<file path="src/rtl/uart_pkg.sv">
// Shared types and defaults for the UART transmit arbiter.
package uart_pkg;

  typedef enum logic [1:0] {
    IDLE = 2'd0,
    LOAD = 2'd1,
    WAIT = 2'd2
  } state_e;

  localparam int TIMEOUT_DEFAULT = 100000;

endpackage

</file>
<file path="src/rtl/rr_arbiter.sv">
// Round-robin pick: first set request after last_i, with wrap-around.
module rr_arbiter #(
  parameter int N = 4
) (
  input  logic [N-1:0]         req_i,
  input  logic [$clog2(N)-1:0] last_i,
  output logic [$clog2(N)-1:0] gnt_o,
  output logic                 valid_o
);

  localparam int IW = $clog2(N);

  int           idx;
  logic [IW-1:0] ix;
  logic          found;

  always_comb begin
    gnt_o = '0;
    found = 1'b0;
    idx   = 0;
    ix    = '0;
    for (int k = 1; k <= N; k++) begin
      idx = (int'(last_i) + k) % N;
      ix  = IW'(idx);
      if (!found && req_i[ix]) begin
        gnt_o = ix;
        found = 1'b1;
      end
    end
    valid_o = found;
  end

endmodule

</file>
<file path="src/rtl/uart_tx_arbiter.sv">
// Round-robin arbiter feeding one UART transmitter, one frame at a time.
// Optional WAIT watchdog enabled by defining UART_TX_TIMEOUT_EN.
module uart_tx_arbiter
  import uart_pkg::*;
#(
  parameter int NUM_REQ        = 4,
  parameter int TIMEOUT_CYCLES = TIMEOUT_DEFAULT
) (
  input  logic                       clk,
  input  logic                       rst_n,
  input  logic [NUM_REQ-1:0]         req_level,
  input  logic [NUM_REQ*8-1:0]       req_data,
  input  logic                       tx_busy,
  input  logic                       tx_done,
  output logic                       tx_start,
  output logic [7:0]                 tx_data,
  output logic [$clog2(NUM_REQ)-1:0] grant_id,
  output logic [NUM_REQ-1:0]         pending,
  output logic                       timeout_err
);

  localparam int IW = $clog2(NUM_REQ);

  state_e               state_q, state_d;
  logic [NUM_REQ-1:0]   req_q;
  logic [NUM_REQ-1:0]   pend_q, pend_d;
  logic [NUM_REQ-1:0]   rise;
  logic [IW-1:0]        last_q, last_d;
  logic [IW-1:0]        sel_q, sel_d;
  logic [IW-1:0]        gid_q, gid_d;
  logic [7:0]           data_q, data_d;
  logic                 start_q, start_d;
  logic [IW-1:0]        rr_gnt;
  logic                 rr_valid;

`ifdef UART_TX_TIMEOUT_EN
  localparam int CW = $clog2(TIMEOUT_CYCLES + 1);
  logic [CW-1:0] cnt_q, cnt_d;
  logic          err_q, err_d;
`else
  logic unused_cfg;
  assign unused_cfg = |TIMEOUT_CYCLES;
`endif

  assign rise = req_level & ~req_q;

  rr_arbiter #(
    .N (NUM_REQ)
  ) u_rr (
    .req_i   (pend_q),
    .last_i  (last_q),
    .gnt_o   (rr_gnt),
    .valid_o (rr_valid)
  );

  always_comb begin
    state_d = state_q;
    pend_d  = pend_q | rise;
    last_d  = last_q;
    sel_d   = sel_q;
    gid_d   = gid_q;
    data_d  = data_q;
    start_d = 1'b0;
`ifdef UART_TX_TIMEOUT_EN
    cnt_d   = '0;
    err_d   = err_q;
`endif
    unique case (state_q)
      IDLE: begin
        if (rr_valid && !tx_busy) begin
          state_d = LOAD;
          sel_d   = rr_gnt;
        end
      end
      LOAD: begin
        state_d       = WAIT;
        start_d       = 1'b1;
        data_d        = req_data[{sel_q, 3'b000} +: 8];
        gid_d         = sel_q;
        last_d        = sel_q;
        // A fresh edge in this cycle wins over the clear
        pend_d[sel_q] = rise[sel_q];
      end
      WAIT: begin
        if (tx_done) begin
          state_d = IDLE;
`ifdef UART_TX_TIMEOUT_EN
        end else if (cnt_q == CW'(TIMEOUT_CYCLES - 1)) begin
          state_d = IDLE;
          err_d   = 1'b1;
        end else begin
          cnt_d = cnt_q + 1'b1;
`endif
        end
      end
      default: state_d = IDLE;
    endcase
  end

  always_ff @(posedge clk) begin
    if (!rst_n) begin
      state_q <= IDLE;
      req_q   <= '0;
      pend_q  <= '0;
      last_q  <= IW'(NUM_REQ - 1);
      sel_q   <= '0;
      gid_q   <= '0;
      data_q  <= 8'h00;
      start_q <= 1'b0;
    end else begin
      state_q <= state_d;
      req_q   <= req_level;
      pend_q  <= pend_d;
      last_q  <= last_d;
      sel_q   <= sel_d;
      gid_q   <= gid_d;
      data_q  <= data_d;
      start_q <= start_d;
    end
  end

`ifdef UART_TX_TIMEOUT_EN
  always_ff @(posedge clk) begin
    if (!rst_n) begin
      cnt_q <= '0;
      err_q <= 1'b0;
    end else begin
      cnt_q <= cnt_d;
      err_q <= err_d;
    end
  end

  assign timeout_err = err_q;
`else
  assign timeout_err = 1'b0;
`endif

  assign tx_start = start_q;
  assign tx_data  = data_q;
  assign grant_id = gid_q;
  assign pending  = pend_q;

endmodule

</file>
<file path="config.mk">
export PLATFORM = asap7
export DESIGN_NAME = uart_tx_arbiter
export DESIGN_NICKNAME = d
export VERILOG_FILES = /design/src/rtl/uart_pkg.sv /design/src/rtl/rr_arbiter.sv /design/src/rtl/uart_tx_arbiter.sv
export SDC_FILE = /design/constraint.sdc
export NUM_CORES = 1
export LEC_CHECK = 0
export BUFFER_PORTS_ARGS = -buffer_cell BUFx2_ASAP7_75t_R
export CELL_PAD_IN_SITES_DETAIL_PLACEMENT = 1
export CELL_PAD_IN_SITES_GLOBAL_PLACEMENT = 1
export CORE_MARGIN = 2
export CORE_UTILIZATION = 38
export CORNER = BC
export DETAILED_ROUTE_END_ITERATION = 10
export HOLD_SLACK_MARGIN = 5.0
export PLACE_DENSITY = 0.78
export SLEW_MARGIN = 10
export SYNTH_ARGS = -nofsm -noshare
export SYNTH_HDL_FRONTEND = slang
export SYNTH_HIERARCHICAL = 1
export SYNTH_MINIMUM_KEEP_SIZE = 0
export SYNTH_SLANG_ARGS = --single-unit
</file>
<file path="constraint.sdc">
# times in ps, capacitances in fF
create_clock -name clk -period 215 [get_ports clk]
set_clock_uncertainty 15 [all_clocks]
set_input_delay 32.25 -clock clk [delete_from_list [all_inputs] [get_ports clk]]
set_output_delay 32.25 -clock clk [all_outputs]
set_load 1 [all_outputs]
</file>
Yosys cells after proc, flatten, opt, wreduce, memory -nomap -nowiden
Cells that the tools add are included.
W data, S select, Z words.
{ "word_totals": {"register_bits": 25, "in_bits": 40, "output_inout_bits": 16, "elab_cells": 64} }
{ "classes": {"n_addsub": 4, "n_lt_le_gt_ge": 6, "eq_ne": 4, "shifts": 1, "n_mux": 26, "n_bitwise": 3, "reduce_logical": 12} }
{ "op_table": {"columns": ["operator", "count"], "rows": [
  ["$shiftx A32 B6 Y8", 1],
  ["$lt A2 B3 Y1 const B", 5],
  ["$mux W2", 6],
  ["$mux W1", 11],
  ["$bmux W1 S2", 5],
  ["$pmux W2 S3", 1],
  ["$logic_and A1 B1 Y1", 5],
  ["$add A2 B1 Y2 const B", 2],
  ["$add A2 B2 Y2 const B", 2],
  ["$and A4 B4 Y4", 1],
  ["$bwmux W4", 1],
  ["$logic_not A1 Y1", 4],
  ["$mux W4", 1],
  ["$ne A2 B2 Y1 const B", 2],
  ["$not A4 Y4", 1],
  ["$or A4 B4 Y4", 1],
  ["$reduce_and A2 Y1", 2],
  ["$demux W1 S2", 1],
  ["$eq A2 B1 Y1 const B", 1],
  ["$eq A2 B2 Y1 const B", 1],
  ["$ge A2 B1 Y1 const B", 1],
  ["$logic_not A2 Y1", 1]
]} }

Longest topological paths before layout
Gate-level depths: netlist (run 1).
{ "logic_depth": {"depth_word": 16, "mapped_depth": 6, "ltp_nobuf": 6} }

Cells and area by module
Netlist (run 1), hierarchy kept.
{ "modules_own_cells": {"columns": ["module", "n_inst", "cells_each", "area_each_um2", "seq_area_each_um2"], "rows": [
  ["uart_tx_arbiter", 1, 146, 18.283, 7.290],
  ["rr_arbiter", 1, 16, 1.298, 0.000]
]} }

Worst setup path after synthesis (run 1)
Ideal clock, no wire load.
{ "synth_path": {"kind": "register -> register", "startpoint": "reg pend_q[3], in the netlist pending[3]", "endpoint": "reg sel_q[1]", "setup_ps": 15.2, "t_arrival_ps": 140.0, "required_ps": 184.8, "slack_ps": 44.8, "path_stages_with_launch": 7, "n_path_buf": 0, "period_less_slack_ps": 170.2, "cell_sequence": "DFFHQNx1 -> INVx1 -> INVx1 -> OR3x1 -> OA211x2 -> AOI21x1 -> OA211x2"} }
{ "synth_via": {"elab_cells_between_ends": 24, "classes_between": "16 x mux; 8 x reduce/logical"} }
{ "synth_rtl": {"columns": ["item", "line", "text"], "rows": [
  ["start: declaration", "uart_tx_arbiter.sv:26", "logic [NUM_REQ-1:0] pend_q, pend_d;"],
  ["start signal: assignment", "uart_tx_arbiter.sv:113", "pend_q <= pend_d;"],
  ["$bmux W1 S2", "rr_arbiter.sv:25", "if (!found && req_i[ix]) begin"],
  ["$mux W1 (implied by the code)", "rr_arbiter.sv:25", null],
  ["$mux W1", "rr_arbiter.sv:25", null],
  ["$logic_not A1 Y1", "rr_arbiter.sv:25", null],
  ["$logic_and A1 B1 Y1", "rr_arbiter.sv:25", null],
  ["$mux W1", "rr_arbiter.sv:25", null],
  ["$logic_not A1 Y1", "rr_arbiter.sv:25", null],
  ["$logic_and A1 B1 Y1", "rr_arbiter.sv:25", null],
  ["$mux W1", "rr_arbiter.sv:25", null],
  ["$logic_not A1 Y1", "rr_arbiter.sv:25", null],
  ["$logic_and A1 B1 Y1", "rr_arbiter.sv:25", null],
  ["$mux W2 (*)", "rr_arbiter.sv:25", null],
  ["named net rr_gnt[1]", "uart_tx_arbiter.sv:33", "logic [IW-1:0] rr_gnt;"],
  ["end signal: assignment", "uart_tx_arbiter.sv:115", "sel_q <= sel_d;"],
  ["end: declaration", "uart_tx_arbiter.sv:29", "logic [IW-1:0] sel_q, sel_d;"]
]} }
Mark *: on every way through the listed nets, which the timed path passes. The rest lies on a longest branch. The select of a mux whose other input is x is not followed.
A chain may end at the register's enable or synchronous reset.

Worst setup path in the final report (run 1)
{ "layout_path": {"startpoint": "reg pend_q[3], in the netlist pending[3]", "endpoint": "reg sel_q[1]"} }
{ "layout_via": {"elab_chain_len": 14, "elab_cells_between_ends": 24, "classes_between": "16 x mux; 8 x reduce/logical"} }
{ "layout_rtl": {"columns": ["item", "line", "text"], "rows": [
  ["$bmux W1 S2", "rr_arbiter.sv:25", null],
  ["$mux W1 (implied by the code)", "rr_arbiter.sv:25", null],
  ["$mux W1", "rr_arbiter.sv:25", null],
  ["$logic_not A1 Y1", "rr_arbiter.sv:25", null],
  ["$logic_and A1 B1 Y1", "rr_arbiter.sv:25", null],
  ["$mux W1", "rr_arbiter.sv:25", null],
  ["$logic_not A1 Y1", "rr_arbiter.sv:25", null],
  ["$logic_and A1 B1 Y1", "rr_arbiter.sv:25", null],
  ["$mux W1", "rr_arbiter.sv:25", null],
  ["$logic_not A1 Y1", "rr_arbiter.sv:25", null],
  ["$logic_and A1 B1 Y1", "rr_arbiter.sv:25", null],
  ["$mux W1 (*)", "rr_arbiter.sv:25", null],
  ["named net rr_valid", "uart_tx_arbiter.sv:34", "logic rr_valid;"],
  ["$logic_and A1 B1 Y1 (*)", "uart_tx_arbiter.sv:70", "if (rr_valid && !tx_busy) begin"],
  ["$reduce_and A2 Y1 (no source line) (*)", null, null]
]} }
Marks and branches as above.

==> summary.md, run 1 <==
| Metric | Value |
|---|---|
| Outcome | complete, no violations |
| Detail Placement HPWL | 434 µm |
| Share of cells above drive strength 1 | 50.8% |
| Seq/Total Area, Yosys | 37.2% |
| CP endpoint kind | flop |
| WP data required | 230 ps |
| Max H-tree Level | 1 |
| Synth top area share | 37.2% |
| Min-Delay Path Class | input port to flop |
| Max-slew violations | 0 |
| Highest Clock Rate | 5630 MHz |
| Register-to-Register Path Depth | 6 |
| Clock-pin transition on the worst setup and hold timing paths | 32 ps |
| Sw power | 0.000130 W |
| LEAKAGE | 16.0 nW |
| First-pass GRT wire length | 854 µm |
| Vias in the first global route | 1737 |
| RSZ-0062 raised after global routing | false |
| Maximum vdd drop | 0.00449 V |
| Row cnt | 25 |
| Hold Vio Cnt, Final | 0 |
| Worst setup margin | 37.4 ps |
| Pin count of the biggest net entering global routing | 19 |
| Root Buffer Master | BUFx2 |
| Max cap viols | 0 |
| Final ANT Viol Nets | 0 |
| # DRC | 0 |
| Post-synthesis average cell area | 0.121 µm² |
| Die area | 125 µm² |
| Tot GR Track Use | 5.40% |
| Syn-to-layout area delta | 35.6% |
| Maximum fanout along the worst path | 6 |
| Placed cell areas | 24.3 µm² |
| # diodes | 0 |
| Net count, final | 277 |
| TritonCTS clock tree | built |
| Worst Hold End | tx_data[0] |
| Ys flop type | DFFHQNx1 |
| Die span in y | 11.2 µm |
| Sw frac | 27.0% |
| TritonCTS buffer count | 3 |
| Power Internal | 0.000353 W |
| Hold path startpoint | req_data[8] |
| Total Power | 0.000483 W |
| Resize count post-CTS | 0 |
| Worst Hold Path Cells | 3 |
| Worst R2R End | sel_q[1] |
| Starting Density | 41.0% |
| Netlist Area Pre-Place | 19.6 µm² |
| Relative slew margins | 77.7% |
| Pre-CTS WS | 37.0 ps |
| Register bit total from synthesis | 25 |
| Synth warnings | 33 |
| Worst EP arrival | 193 ps |
| Vias | 1678 |
| Seq pwr share | 41.8% |
| Final setup vio count | 0 |
| Mapped Cells | 162 |
| Setup TNS | 0 ps |
| Asr flop ratio synth | 0% |
| Synth unique cells | 24 |
| Core area | 47.7 µm² |
| DR vias/cell | 5.87 |
| Min Tclk post-route | 178 ps |
| Setup CP Type | flop to flop |
| Port bufs | 54 |
| Routability cong. | 0.550 |
| Initial drt markers | 20 |
| CTS Sinks | 25 |
| Cell taking the most area after synthesis | DFFHQNx1 |
| Startpoint class of the critical path | flop |
| Clock Path Buffers | 2 |
| Tightest Pin Transition | 71.3 ps |
| Final wirelength | 550 µm |
| Synth area leaders | DFFHQNx1, AO21x1, OA21x2, INVx1, NAND2x1 |
| Reg-to-Reg Start | pending[3] |
| Worst-Skew Late Latency | 38 ps |
| Cell with the most instances after synthesis | INVx1 |
| GRT Residual Overflow | 0 |
| Top Ports | 56 |
| Routed len/inst | 1.92 µm |
| DIE WIDTH | 11.2 µm |
| Power density cells | 18200 nW/µm² |
| Commonest cells post-synth | INVx1, DFFHQNx1, AO21x1 |
| Drt pass-1 iters | 3 |
| Clock power frac | 28.8% |
| Final Cycle Share | 82.6% |
| Fillers | 383 |
| Post-route cell area | 26.6 µm² |
| Reg2Reg Setup Slack | 37 ps |
| Logic pwr share | 29.3% |
| Syn_nets | 202 |
power groups by stage:
stage	Sequential (W)	Clock, W	Combinational, W
floorplan	0.000207	0	0.000104
global placement	0.000209	0	0.000130
detailed placement	0.000209	0	0.000133
CTS	0.000202	0.000141	0.000142
global route	0.000203	0.000145	0.000148
finish	0.000202	0.000139	0.000142
stage by stage:
step | hold WS, ps | utilization, % | cells
detailed placement | 25.8 | 50.9 | 260
finish | 6.87 | 55.6 | 286
global route | 5.49 | 55.6 | 286
CTS | 5.53 | 55.5 | 285
floorplan | 19.4 | - | 162
global placement | 25.8 | 50.9 | 260
state kept, by name, summed over array words and instances, names as in the netlist:
register,flops
sel_q,2
tx_data,8
req_q,4
pending,4
state_q,2
grant_id,2
last_q,2
tx_start,1
worst max-delay path by stage:
stage / to / slack [ps] / cells past startpoint / from
after floorplan: sel_q[1] / 45 / 6 / pending[3]
after global placement: sel_q[0] / 42 / 6 / pending[3]
after detailed placement: sel_q[0] / 37 / 6 / pending[3]
after CTS: sel_q[0] / 38 / 6 / pending[3]
after global routing: sel_q[1] / 33 / 6 / pending[3]
final: sel_q[1] / 37 / 6 / pending[3]
worst max-delay path, cell delays in order, from the launching register on:
cell and delay, ps:
DFFHQNx1 43, INVx1 19, OR4x1 17, INVx1 6, OR4x1 38, NAND2x1 12, OA211x2 20
cell type report:
cell class	instances	area (µm²)	share of cell area, %
Multi-Input combinational cell	96	9.93	37.4
Inverter	32	1.46	5.49
Sequential cell	25	7.29	27.5
Timing Repair Buffer	78	5.72	21.5
Tie cell	1	0.0437	0.165
Tap cell	50	1.46	5.49
Clock buffer	4	0.656	2.47
placed cells by master, fill, tap and decap left out, types with 3 or more instances in the layout:
master    Yosys  final
OA21x2       13     13
AND3x1        3      3
AOI21x1       6      6
INVx1        29     29
NAND2x1      13     13
AND2x4        6      6
AO21x1       22     22
AND2x2        7      7
BUFx2         5     79
OA211x2       9      9
DFFHQNx1     25     25
AO22x1        6      6
cells by family after synthesis:
| logic type | after synthesis | synth area share [%] |
|---|---|---|
| compound gates | 61 | 33.1 |
| buf+inv | 40 | 11.8 |
| simple gates | 35 | 17.6 |
| flops | 25 | 37.2 |
| other cells | 1 | 0.223 |
layer usage:
metal,up-vias,track usage [%],routed length (µm)
M1,680,-,-
M2,874,10.6,206
M3,88,10.8,252
M4,34,1.71,46
M5,2,3.21,44
M6,0,0,0
M7,-,0,0
timing repair:
item                      4_1_cts  5_1_grt
hold endpoints to repair       18        1
setup buffers                   0        0
hold buffers                   21        1
Note: power is estimated with default switching activity, not from simulation.
==> run 2, diff against run 1 <==
CORE_UTILIZATION = 34   (was 38)
PLACE_DENSITY = 0.74   (was 0.78)
clock period = 157 ps   (was 215 ps; I/O delays follow)
==> run 2 against run 1 <==
The flow now finishes with violations (negative setup slack). Clock power is 4% higher. First-iteration DRC count decreased by 30%. Worst setup slack worse by 46 ps. Global-route usage is 0.50 points lower. Final cell count increased by 7.3%. Non-clock buffer count grew 17. Hold slack got worse by 0.69 ps. Critical path depth did not move. Critical path type unchanged. Critical endpoint unchanged. Largest cell class unchanged.
==> summary.md, run 2 (synthesis gave the netlist of run 1 again) <==
| Metric | Value |
|---|---|
| Clock-pin transition on the worst setup and hold timing paths | 32 ps (about the same) |
| Clock Path Buffers | 2 (unchanged) |
| Max H-tree Level | 1 (unchanged) |
| Placed cell areas | 25.5 µm² (+4.9%) |
| Top Ports | 56 (unchanged) |
| First-pass GRT wire length | 868 µm (+1.6%) |
| Tightest Pin Transition | 55.6 ps (-15.6 ps) |
| Finished Core Util | 52.0% (-3.6 points) |
| Number of flip-flops in the largest register | 8 (unchanged) |
| Multi-input gate area | 9.99 µm² (+0.59%) |
| Setup CP Type | flop to flop |
| Routability cong. | 0.528 (-3.9%) |
| Crit path from | last_q[1] |
| Detail Placement HPWL | 420 µm (-3.2%) |
| CP endpoint kind | flop |
| Post-route cell area | 28.5 µm² (+7.2%) |
| Maximum fanout along the worst path | 4 (-2) |
| Worst R2R End | sel_q[1] |
| Power density cells | 22600 nW/µm² (+24%) |
| Share of cells above drive strength 1 | 56.1% (+5.3 points) |
| TritonCTS clock tree | built |
| Net count, final | 294 (+6.1%) |
| Worst Hold Path Cells | 4 (+1) |
| Final cell count without fillers | 307 (+7.3%) |
| Reg2Reg Setup Slack | -9 ps (-46 ps) |
| Final wirelength | 550 µm (unchanged) |
| WP data required | 171 ps (-60 ps) |
| Register-to-Register Path Depth | 6 (unchanged) |
| Relative slew margins | 82.6% (+4.9 points) |
| CP Capture Point | sel_q[1] |
| Failing checks | negative setup slack |
| CTS Sinks | 25 (unchanged) |
| Die area | 134 µm² (+7.5%) |
| LEAKAGE | 17.9 nW (+12%) |
| Routed len/inst | 1.79 µm (-6.8%) |
| Highest Clock Rate | 6030 MHz (+7.1%) |
| Min Tclk post-route | 166 ps (-11.8 ps) |
| Worst EP arrival | 180 ps (-13 ps) |
| Drt pass-1 iters | 2 (-1) |
| Min-Delay Path Class | input port to flop |
| GRT Residual Overflow | 0 (unchanged) |
| RSZ-0062 raised after global routing | true |
| Most frequent cells in the layout | BUFx2, INVx1, DFFHQNx1 |
| Final setup vio count | 5 (+5) |
| FF+latch area | 7.29 µm² (unchanged) |
| DR vias/cell | 5.67 (-3.3%) |
| Worst-Skew Late Latency | 37 ps (about the same) |
| Core area | 54.7 µm² (+15%) |
| Worst setup margin | -8.85 ps (-46.2 ps) |
| Routed length on M3 | 238 µm (-5.6%) |
| Syn-to-layout area delta | 45.3% |
| M2 wire length | 239 µm (+16%) |
| Die span in y | 11.6 µm (+3.7%) |
| Hold Vio Cnt, Final | 0 (unchanged) |
| Final Cycle Share | 106% (+23 points) |
| Initial drt markers | 14 (-30%) |
| Placed insts | 275 (+5.8%) |
| Max cap viols | 0 (unchanged) |
| Fillers | 418 (+9.1%) |
| Max Used Layer | M5 |
| Root Buffer Master | BUFx2 |
| Maximum vdd drop | 0.00481 V (+7.2%) |
| Starting Density | 35.8% (-5.2 points) |
| Reg-to-Reg Start | last_q[1] |
| Vias in the first global route | 1725 (-0.69%) |
| # DRC | 0 (unchanged) |
| Pin count of the biggest net entering global routing | 19 (unchanged) |
| Outcome | finished with violations |
| Port bufs | 54 (unchanged) |
| Commonest non-fill, non-tap cell in the layout | BUFx2 |
| TritonCTS buffer count | 3 (unchanged) |
| M4 wire len | 49 µm (+6.5%) |
| Row cnt | 27 (+8.0%) |
| DIE WIDTH | 11.6 µm (+3.7%) |
| Startpoint class of the critical path | flop |
| # diodes | 0 (unchanged) |
| Tot GR Track Use | 4.90% (-0.50 points) |
| Max-slew violations | 0 (unchanged) |
| Final ANT Viol Nets | 0 (unchanged) |
| Vias | 1741 (+3.8%) |
## run 2: changes by cell type in the layout (fill, tap and decap cells not counted), moves of 2 or more
| cell | delta |
|---|---|
| BUFx3 | +13 |
| BUFx6f | +6 |
| INVx1 | -4 |
| INVx2 | +3 |
| BUFx2 | -2 |
## run 2: power by group
part | total [W] | internal [W] | switching (W)
Clock | 0.000144 | 0.0000696 | 0.0000745
Combinational | 0.000222 | 0.000129 | 0.0000936
Sequential | 0.000276 | 0.000264 | 0.0000116
Total | 0.000642 | 0.000463 | 0.000180
## run 2: worst min-delay path by stage
stage                 startpoint          to  slack, ps
floorplan           req_level[0]    req_q[0]         11
global placement    req_level[0]    req_q[0]         24
detailed placement  req_level[0]    req_q[0]         24
CTS                      tx_busy  state_q[0]          6
global route        req_level[2]    req_q[2]          5
finish              req_level[2]    req_q[2]          6
## run 2: final cells by class
type                    count  share of cell area [%]
clock buffers               4                    1.59
inverters                  32                    5.38
multi-input cells          96                    35.1
well taps                  54                    5.53
repair buffers             95                    26.6
tie cells                   1                   0.154
flip-flops and latches     25                    25.6
## run 2: stage by stage
| stage | hold slack (ps) | TNS, ps | setup WS [ps] | total power (W) |
|---|---|---|---|---|
| finish | 6.17 | -21.1 | -8.85 | 0.000642 |
| global route | 5.43 | -64.2 | -14.3 | 0.000663 |
| CTS | 5.61 | -24.4 | -9.09 | 0.000640 |
| detailed placement | 24.0 | -20.9 | -11.3 | 0.000481 |
| global placement | 24.0 | -17.8 | -8.95 | 0.000480 |
| floorplan | 10.7 | -16.5 | -8.52 | 0.000426 |
## run 2: routing by layer
layer / vias up / GRT usage [%]
M4: 25 / 2.27
M5: 0 / 1.39
M1: 714 / -
M2: 913 / 11.1
M7: - / 0
M6: 0 / 0
M3: 89 / 9.10
## run 2: worst max-delay path, stage by stage (launching register included)
cell	delay, ps
DFFHQNx1	45
INVx2	13
INVx2	8
OR3x1	20
OA211x2	28
AOI21x1	9
OA211x2	20
## run 2: repair_timing
action                                  in CTS  in global routing
hold buffers                                24                  0
gates cloned                                 0                  1
pin swaps                                    1                  4
resized for setup                            7                  6
endpoints found under the setup margin       5                 10
setup buffers                                3                  0
hold endpoints to repair                    18                  0
